<file path="src/rtl/serial_cmd_parser.sv">
// Frames a UART byte stream into opcode + little-endian argument commands.
// Optional inter-byte timeout abort is built when CMD_TIMEOUT_EN is defined.
module serial_cmd_parser #(
   parameter int unsigned TIMEOUT_CYCLES = 1000000
) (
   input  logic        clk,
   input  logic        rst,
   input  logic [7:0]  rx_data,
   input  logic        rx_valid,
   output logic [7:0]  cmd,
   output logic [31:0] arg,
   output logic        cmd_valid,
   input  logic        cmd_ready,
   output logic        busy,
   output logic        overflow
);

   typedef enum logic [1:0] {
      S_IDLE,
      S_ARG,
      S_HOLD
   } state_e;

   function automatic logic [2:0] arg_len(input logic [7:0] op);
      logic [2:0] len;
      case (op)
         8'h41:               len = 3'd2;
         8'h42:               len = 3'd1;
         8'h4f, 8'h4d, 8'h72: len = 3'd4;
         default:             len = 3'd0;
      endcase
      return len;
   endfunction

   state_e      state_q, state_d;
   logic [7:0]  op_q, op_d;
   logic [31:0] acc_q, acc_d;
   logic [2:0]  cnt_q, cnt_d;
   logic [2:0]  need_q, need_d;
   logic [7:0]  cmd_q, cmd_d;
   logic [31:0] arg_q, arg_d;
   logic        ovf_q, ovf_d;
   logic        take_op;
   logic [2:0]  op_len;
   logic [31:0] acc_n;

`ifdef CMD_TIMEOUT_EN
   localparam int TW = $clog2(TIMEOUT_CYCLES + 1);
   logic [TW-1:0] tmo_q, tmo_d;
`endif

   assign op_len = arg_len(rx_data);
   // acc is cleared on each opcode, so OR-ing the shifted byte places it
   assign acc_n  = acc_q | ({24'd0, rx_data} << {cnt_q[1:0], 3'b000});

   always_comb begin
      state_d = state_q;
      op_d    = op_q;
      acc_d   = acc_q;
      cnt_d   = cnt_q;
      need_d  = need_q;
      cmd_d   = cmd_q;
      arg_d   = arg_q;
      ovf_d   = ovf_q;
      take_op = 1'b0;
`ifdef CMD_TIMEOUT_EN
      tmo_d   = tmo_q;
`endif
      unique case (state_q)
         S_IDLE: take_op = rx_valid;
         S_ARG: begin
            if (rx_valid) begin
               acc_d = acc_n;
               cnt_d = cnt_q + 3'd1;
`ifdef CMD_TIMEOUT_EN
               tmo_d = '0;
`endif
               if (cnt_q + 3'd1 == need_q) begin
                  state_d = S_HOLD;
                  cmd_d   = op_q;
                  arg_d   = acc_n;
               end
            end
`ifdef CMD_TIMEOUT_EN
            else if (tmo_q == TW'(TIMEOUT_CYCLES - 1)) begin
               state_d = S_HOLD;
               cmd_d   = 8'hff;
               arg_d   = '0;
            end else begin
               tmo_d = tmo_q + TW'(1);
            end
`endif
         end
         S_HOLD: begin
            if (cmd_ready) begin
               if (rx_valid) take_op = 1'b1;
               else          state_d = S_IDLE;
            end else if (rx_valid) begin
               ovf_d = 1'b1;
            end
         end
         default: state_d = S_IDLE;
      endcase

      if (take_op) begin
         op_d   = rx_data;
         acc_d  = '0;
         cnt_d  = '0;
         need_d = op_len;
`ifdef CMD_TIMEOUT_EN
         tmo_d  = '0;
`endif
         if (op_len == 3'd0) begin
            state_d = S_HOLD;
            cmd_d   = rx_data;
            arg_d   = '0;
         end else begin
            state_d = S_ARG;
         end
      end
   end

   always_ff @(posedge clk) begin
      if (rst) begin
         state_q <= S_IDLE;
         op_q    <= '0;
         acc_q   <= '0;
         cnt_q   <= '0;
         need_q  <= '0;
         cmd_q   <= '0;
         arg_q   <= '0;
         ovf_q   <= 1'b0;
      end else begin
         state_q <= state_d;
         op_q    <= op_d;
         acc_q   <= acc_d;
         cnt_q   <= cnt_d;
         need_q  <= need_d;
         cmd_q   <= cmd_d;
         arg_q   <= arg_d;
         ovf_q   <= ovf_d;
      end
   end

`ifdef CMD_TIMEOUT_EN
   always_ff @(posedge clk) begin
      if (rst) tmo_q <= '0;
      else     tmo_q <= tmo_d;
   end
`endif

   assign cmd       = cmd_q;
   assign arg       = arg_q;
   assign cmd_valid = (state_q == S_HOLD);
   assign busy      = (state_q != S_IDLE);
   assign overflow  = ovf_q;

endmodule

</file>
<file path="config.mk">
export PLATFORM = asap7
export DESIGN_NAME = serial_cmd_parser
export DESIGN_NICKNAME = d
export VERILOG_FILES = /design/src/rtl/serial_cmd_parser.sv
export SDC_FILE = /design/constraint.sdc
export NUM_CORES = 1
export LEC_CHECK = 0
export BUFFER_PORTS_ARGS = -buffer_cell BUFx3_ASAP7_75t_R
export CORE_ASPECT_RATIO = 0.75
export CORE_MARGIN = 1
export CORE_UTILIZATION = 61
export CORNER = BC
export DETAILED_ROUTE_END_ITERATION = 12
export HOLD_SLACK_MARGIN = 8.0
export MAX_ROUTING_LAYER = M5
export PLACE_DENSITY = 0.82
export SYNTH_ARGS = -nofsm -noshare
export SYNTH_HDL_FRONTEND = slang
export SYNTH_SLANG_ARGS = --single-unit
</file>
<file path="constraint.sdc">
# times in ps, capacitances in fF
create_clock -name clk -period 380 [get_ports clk]
set_input_delay 0 -clock clk [delete_from_list [all_inputs] [get_ports clk]]
set_output_delay 0 -clock clk [all_outputs]
set_load 0.5 [all_outputs]
</file>
* Word-level counts from Yosys, hierarchy flattened
Index checks and enable logic that the tools add are counted.
** Cells by class
- Add/subtract/negate cells :: 1
- Eq/ne operators :: 13
- Shift-type cells :: 1
- Muxes and demuxes :: 21
- Bitwise gates (word level) :: 2
- Reduce and logical (&&, ||, !) cells :: 8
** Operators with widths (number)
- $mux 32 :: 5
- $eq 8x7->1 const B :: 5
- $mux 8 :: 5
- $or 32x32->32 :: 1
- $shl 8x5->32 :: 1
- $mux 2 :: 6
- $pmux 3 s3 :: 1
- $ne 3x3->1 const B :: 2
- $pmux 2 s3 :: 1
- $reduce_and 5->1 :: 1
- $add 3x1->3 const B :: 1
- $eq 3x3->1 :: 1
- $logic_not 3->1 :: 1
- $ne 3x1->1 const B :: 1
- $ne 3x2->1 const B :: 1
- $reduce_and 3->1 :: 1
- $reduce_or 3->1 :: 1
- $eq 2x1->1 const B :: 1
- $eq 2x2->1 const B :: 1
- $logic_not 2->1 :: 1
- $mux 1 :: 2
- $ne 2x2->1 const B :: 1
- $pmux 1 s2 :: 1
- $reduce_and 2->1 :: 1
- other kinds (3) :: 3
** Word-level totals
- Bits in registers :: 89
- Bits of input ports :: 12
- Output and inout port bits :: 43
- Word-level logic and storage cells :: 54

* Depth between registers and ports, before layout
Gate-level depths: netlist (run 1).
- Word-level depth :: 7
- Mapped depth :: 9
- Gate-level depth less buffers :: 6

* Worst setup path before layout (run 1)
Ideal clock, no wire load.
- Path kind :: register to register
- From :: register need_q[2]
- To :: register arg_q[24] (netlist: arg[24])
- Setup time :: 15.2 ps
- Data arrival time :: 191.4 ps
- Required time :: 364.8 ps
- Path slack :: 173.4 ps
- Stages on the path, launching flop included :: 8
- Buffers on the path :: 3
- Period minus slack after synthesis :: 206.6 ps
- Cell sequence :: DFFHQNx1 XNOR2x1 AND5x1 OA31x2 BUFx6f BUFx3 BUFx3 OA211x2
** Between the ends
- Longest elaborated chain between the ends :: 6
** Ends and longest elaborated chain
- start: declaration :: line 39 : logic [2:0] need_q, need_d;
- start signal: assignment :: line 138 : need_q <= need_d;
- $eq 3x3->1 * :: line 78 : if (cnt_q + 3'd1 == need_q) begin
- $mux 32 * :: line 78
- $mux 32 * :: line 72 : if (rx_valid) begin
- $mux 32 * :: line 69 : unique case (state_q)
- $mux 32 :: line 113 : if (op_len == 3'd0) begin
- $mux 32 * :: line 105 : if (take_op) begin
- end signal: assignment :: line 140 : arg_q <= arg_d;
- end: declaration :: line 41 : logic [31:0] arg_q, arg_d;
Mark *: on every way between the ends. The rest lies on a longest branch, timed or not.
A chain may end at the register's enable or synchronous reset.

* Final worst setup path (run 1)
- From :: register cnt_q[1]
- To :: register cmd_q[7] (netlist: cmd[7])
** Between the ends
- Longest elaborated chain between the ends :: 7
** Ends and longest elaborated chain
- start: declaration :: line 38 : logic [2:0] cnt_q, cnt_d;
- start signal: assignment :: line 137 : cnt_q <= cnt_d;
- $add 3x1->3 * :: line 78
- $eq 3x3->1 * :: line 78
- $mux 8 * :: line 78
- $mux 8 * :: line 72
- $mux 8 * :: line 69
- $mux 8 :: line 113
- $mux 8 * :: line 105
- end signal: assignment :: line 139 : cmd_q <= cmd_d;
- end: declaration :: line 40 : logic [7:0] cmd_q, cmd_d;
Marked as above.

==> flow_metrics.env, run 1 <==
export IMPL_diodes=0
export IMPL_dieWidth_um=13.4
export IMPL_yosys_warnings=1
export IMPL_critPathBufInv=1
export IMPL_wirelength_m2_um=447
export IMPL_netlist_area_um2=59.4
export IMPL_fin_crit_sh=0.673
export IMPL_dpl_cell_count=535
export IMPL_slowest_delay_ps=61
export IMPL_routabilityCongestion=0.590
export IMPL_critPathCaptureType="register"
export IMPL_synth_ff_type="DFFHQNx1"
export IMPL_num_rows=31
export IMPL_p_clk_frac=0.327
export IMPL_io_pins=55
export IMPL_drive_gt1_frac=0.403
export IMPL_p_switching_uw=184
export IMPL_cts_root_buf="BUFx4"
export IMPL_critical_path_max_fanout=34
export IMPL_start_kind="register"
export IMPL_drt_iter0_drc=60
export IMPL_skew_ps=3.59
export IMPL_syn_avg_cell_area_um2=0.133
export IMPL_clkSinkCount=89
export IMPL_ys_seq_area_frac=0.437
export IMPL_cts_setup_buffers=0
export IMPL_grt_pass1_wl_mm=1.87
export IMPL_fin_crit_ps=256
export IMPL_setup_viol=0
export IMPL_slew_headroom=0.577
export IMPL_hold_viol=0
export IMPL_finalMaxSlewViolations=0
export IMPL_cts_buffers=9
export IMPL_p_seq_frac=0.522
export IMPL_tightestPinTransition_ps=135
export IMPL_crit_type="reg -> reg"
export IMPL_dr_wl_m3_um=528
export IMPL_cts_tree="built"
export IMPL_hold_class="in -> reg"
export IMPL_totalWireLength_mm=1.15
export IMPL_m4_wirelength_um=150
export IMPL_clock_latency_ps=49
export IMPL_initial_utilization=0.625
export IMPL_clockBufferDepth=2
export IMPL_first_pass_iters=4
export IMPL_final_cell_mix="89 x DFFHQNx1, 69 x INVx1, 56 x BUFx3"
export IMPL_slowest_stage="DFFHQNx1"
export IMPL_crit_required_ps=426
export IMPL_core_area_um2=94.9
export IMPL_power_density_mw_per_mm2=10700
export IMPL_p_sw_frac=0.256
export IMPL_p_comb_frac=0.150
export IMPL_grt_max_degree=47
export IMPL_outcome="completed"
export IMPL_die_area_um2=141
export IMPL_p_leak_uw=0.0443
export IMPL_rsz0062_at_grt="false"
export IMPL_hold_slack_ps=10.3
export IMPL_stdcell_count=585
export IMPL_port_buffers=54
export IMPL_routedWlPerCell_um=1.97
export IMPL_intPower_uw=536
export IMPL_placed_area_um2=62.9
export IMPL_path_cells="NOR2x2 > AND4x1 > OR3x1 > NAND2x2 > AND3x1 > AOI211x1 > BUFx2"
export IMPL_via_per_inst=7.22
export IMPL_cp_arrival_ps=302
export IMPL_ys_types=37
export IMPL_final_cell_area_um2=67.4
export IMPL_grt_ovfl_total=0
export IMPL_final_setup_tns_ps=0
export IMPL_async_flop_share=0
export IMPL_htreeDepth=3
export IMPL_critPathTopFamily="simple AND/OR/NAND/NOR gates"
export IMPL_synthCells=447
export IMPL_fmax_ghz=3.91
export IMPL_place_hpwl_um=727
export IMPL_die_y_um=10.5
export IMPL_cap_violations=0
export IMPL_grt_pass1_vias=3985
export IMPL_area_growth_pct=13.5
export IMPL_vias=4223
export IMPL_ant_nets=0
export IMPL_path_clk_slew_ps=19
export IMPL_ir_worst_vdd_mv=3.73
export IMPL_layout_nets=531
export IMPL_drc=0
export IMPL_track_usage=0.135
export IMPL_synth_seq_cells=89
export IMPL_syn_num_nets=459
export IMPL_final_common_cell="DFFHQNx1"
[per-stage QoR]
step                      utilization  total power (uW)  setup slack (ps)
after global routing            0.710               735               118
after global placement          0.663               486               133
after floorplan                     -               474               173
after detailed placement        0.663               487               126
final                           0.710               720               124
after CTS                       0.709               720               129
[cells in the mapped netlist (all sizes together) (4+ instances only)]
cell	n	area, um2
AOI211	17	2.97
OR3	21	1.84
OA21	13	1.33
NAND2	24	2.22
OR2	17	1.49
BUF	30	3.12
AOI21	21	2.45
AND4	4	0.423
INV	76	3.47
AND3	21	1.85
NOR2	4	0.408
DFFHQN	89	26.0
OA211	45	5.25
AND2	14	1.34
AO21	38	3.32
[flip-flops by register name (all words and copies together) (netlist names)]
signal / flops
need_q: 3
acc_q: 32
cnt_q: 3
op_q: 8
arg: 32
overflow: 1
cmd: 8
state_q: 2
[final cells by class]
cell class,count,area [um2]
Multi-Input combinational cell,252,26.8
Fill cell,469,27.5
Tap cell,62,1.81
Inverter,76,3.47
Clock inverter,1,0.0729
Timing Repair Buffer,91,7.45
Sequential cell,89,26.0
Clock buffer,14,1.81
[path summary, 6_finish.rpt]
kind | start | end | slack (ps) | cells after the start
max | cnt_q[1] | cmd[7] | 124 | 7
min reg2reg | acc_q[8] | acc_q[8] | 36 | 1
min | rx_valid | state_q[1] | 10 | 6
max reg2reg | cnt_q[1] | cmd[7] | 124 | 7
[worst min-delay path, delay by kind of cell]
kind                   cells  cell delay [ps]
buffers and inverters      2               23
and+or+nand+nor            1                5
AOI/OAI and AO/OA          3               42
[power by group through the flow]
stage	registers [uW]	logic (uW)	clock network [uW]
2_1_floorplan	387	86.3	0
4_1_cts	376	107	237
3_3_place_gp	390	96.3	0
6_report	376	108	236
5_1_grt	376	113	246
3_5_place_dp	390	97.2	0
[cell families after synthesis]
logic type	after synthesis	synth area share
xor+xnor	4	0.0113
compound gates	140	0.273
simple gates	108	0.168
flops	89	0.437
buf+inv	106	0.111
[per-layer routing]
layer,global-route usage,part of all wire,vias up
M1,-,-,1644
M2,0.247,0.39,2228
M3,0.201,0.46,305
M4,0.0347,0.13,46
M5,0.0250,0.022,0
M6,-,0,0
M7,-,0,-
[repair_timing]
| item | CTS | global route |
|---|---|---|
| setup endpoints to repair | 0 | 0 |
| hold endpoints to repair | 75 | 1 |
| hold buffers | 34 | 1 |
| resized for setup | 0 | 0 |
Note: power is estimated with default switching activity, not from simulation.
==> run 2: changes to the inputs <==
Settings changed: CORE_UTILIZATION 61 to 53, PLACE_DENSITY 0.82 to 0.76.
Clock period 380 ps to 230 ps, I/O delays scaled along.
==> run 2 against run 1 <==
  * Clock power up 76%
  * Die area up 12%
  * Critical endpoint is now cmd[0]
  * Sequential cell count did not move
  * Routed wire length decreased by 2.3%
  * Sequential power is 65% higher
  * First-iteration DRC count grew 38%
  * Total power is 70% higher
  * Largest power group unchanged
  * Maximum frequency up 17%
==> flow_metrics.env, run 2 (synthesis gave the netlist of run 1 again) <==
export IMPL_power_density_mw_per_mm2=17700
export IMPL_fill_cells=547
export IMPL_totalWireLength_mm=1.13
export IMPL_ir_worst_vdd_mv=4.97
export IMPL_r2r_start="cnt_q[1]"
export IMPL_grt_max_degree=37
export IMPL_setup_viol=0
export IMPL_r2r_end="cmd[0]"
export IMPL_final_common_cell="DFFHQNx1"
export IMPL_finalMaxSlewViolations=0
export IMPL_routedWlPerCell_um=1.86
export IMPL_grt_pass1_vias=3920
export IMPL_hold_class="in -> reg"
export IMPL_drt_iter0_drc=83
export IMPL_clockBufferDepth=2
export IMPL_cts_buffers=9
export IMPL_multi_input_area_um2=26.9
export IMPL_track_usage=0.118
export IMPL_hold_viol=0
export IMPL_die_y_um=11.2
export IMPL_fin_crit_ps=219
export IMPL_first_pass_iters=3
export IMPL_crit_type="reg -> reg"
export IMPL_hold_path_cell_count=6
export IMPL_min_delay_start="rx_data[5]"
export IMPL_crit_required_ps=278
export IMPL_htreeDepth=3
export IMPL_critPathCaptureType="register"
export IMPL_io_pins=55
export IMPL_rsz0062_at_grt="false"
export IMPL_path_clk_slew_ps=21
export IMPL_core_area_um2=108
export IMPL_num_rows=33
export IMPL_regArea_um2=26.0
export IMPL_via_per_inst=6.96
export IMPL_ant_nets=0
export IMPL_cts_root_buf="BUFx4"
export IMPL_slowest_stage="DFFHQNx1"
export IMPL_grt_ovfl_total=0
export IMPL_placed_area_um2=63.8
export IMPL_routabilityCongestion=0.597
export IMPL_clock_latency_ps=48
export IMPL_hold_end="acc_q[21]"
export IMPL_initial_utilization=0.548
export IMPL_dieWidth_um=14.2
export IMPL_final_setup_tns_ps=0
export IMPL_critPathTopFamily="compound AO/OA/AOI/OAI gates"
export IMPL_r2r_setup_slack_ps=11
export IMPL_place_hpwl_um=760
export IMPL_cp_arrival_ps=266
export IMPL_port_buffers=54
export IMPL_final_cell_mix="89 x DFFHQNx1, 69 x INVx1, 60 x BUFx3"
export IMPL_layout_nets=545
export IMPL_clkSinkCount=89
export IMPL_drive_gt1_frac=0.422
export IMPL_die_area_um2=159
export IMPL_fmax_ghz=4.57
export IMPL_outcome="completed"
export IMPL_critical_path_max_fanout=22
export IMPL_area_growth_pct=16.4
export IMPL_start_kind="register"
export IMPL_tightestPinTransition_ps=81.9
export IMPL_cap_violations=0
export IMPL_critPathBufInv=1
export IMPL_diodes=0
export IMPL_grt_pass1_wl_mm=1.84
export IMPL_cts_tree="built"
export IMPL_final_cell_area_um2=69.1
export IMPL_skew_ps=2.75
export IMPL_vias=4201
export IMPL_fin_crit_sh=0.951
export IMPL_slowest_delay_ps=61
export IMPL_slew_headroom=0.744
export IMPL_p_leak_uw=0.0461
export IMPL_drc=0
export IMPL_path_cells="XNOR2x1 > AND4x1 > OA31x2 > BUFx3 > NAND2x1 > OA211x2 > OA21x2"
export IMPL_r2r_cells=7
-- run 2: changes by cell type in the layout (fill, tap and decap cells not counted) --
cell / before / now
BUFx6f: 0 / 3
INVx3: 2 / 3
NOR3x2: 0 / 1
BUFx2: 38 / 42
BUFx4f: 0 / 1
INVx6: 0 / 1
BUFx3: 56 / 60
NOR3x1: 1 / 0
INVx5: 0 / 1
-- run 2: worst max-delay path by stage --
stage,cells past startpoint,from,endpoint,slack [ps]
2_1_floorplan,7,need_q[2],arg[24],23
6_report,7,cnt_q[1],cmd[0],11
4_1_cts,7,cnt_q[0],cmd[6],12
3_5_place_dp,7,cnt_q[1],cmd[6],10
3_3_place_gp,7,cnt_q[1],cmd[0],16
5_1_grt,7,cnt_q[1],cmd[6],4
-- run 2: area by class of cell --
class,count,area share
timing repair buffer,105,0.127
multi-input combinational,252,0.390
inverter,76,0.0502
clock buffer,12,0.0247
sequential,89,0.376
tap,66,0.0278
clock inverter,4,0.00527
-- run 2: per-layer routing --
layer  GRT usage  up-vias  wire, um
M7             -        -         0
M2         0.226     2224       458
M3         0.168      267       503
M6             -        0         0
M1             -     1671         -
M4        0.0282       39       135
M5        0.0230        0        29
-- run 2: power by group --
part	leakage, uW	switching, uW	total, uW	internal, uW
logic	0.0297	101	187	86.4
registers	0.0146	14.8	621	606
clock network	0.00173	213	416	203
total	0.0461	329	1220	895
-- run 2: through the flow --
| step | util | hold WS (ps) | worst slack [ps] | std cells | total power [uW] |
|---|---|---|---|---|---|
| 5_1_grt | 0.638 | 9.83 | 3.93 | 604 | 1250 |
| 2_1_floorplan | - | 6.95 | 23.4 | 447 | 782 |
| 3_3_place_gp | 0.590 | 13.7 | 16.0 | 546 | 806 |
| 6_report | 0.638 | 11.2 | 11.2 | 604 | 1220 |
| 3_5_place_dp | 0.590 | 13.6 | 9.80 | 546 | 807 |
| 4_1_cts | 0.637 | 9.63 | 11.9 | 604 | 1220 |
-- run 2: worst register-to-register path, delay by kind of cell (launching register included) --
family | cells | stage delay [ps]
AO/OA/AOI/OAI | 3 | 71
XOR/XNOR | 1 | 22
buffers and inverters | 1 | 24
flip-flops | 1 | 61
AND/OR/NAND/NOR | 2 | 40
-- run 2: repair_timing --
item	in CTS	in global routing
setup endpoints to repair	0	1
gates resized for setup	0	1
setup buffers	0	0
hold endpoints to repair	76	0
hold buffers	42	0
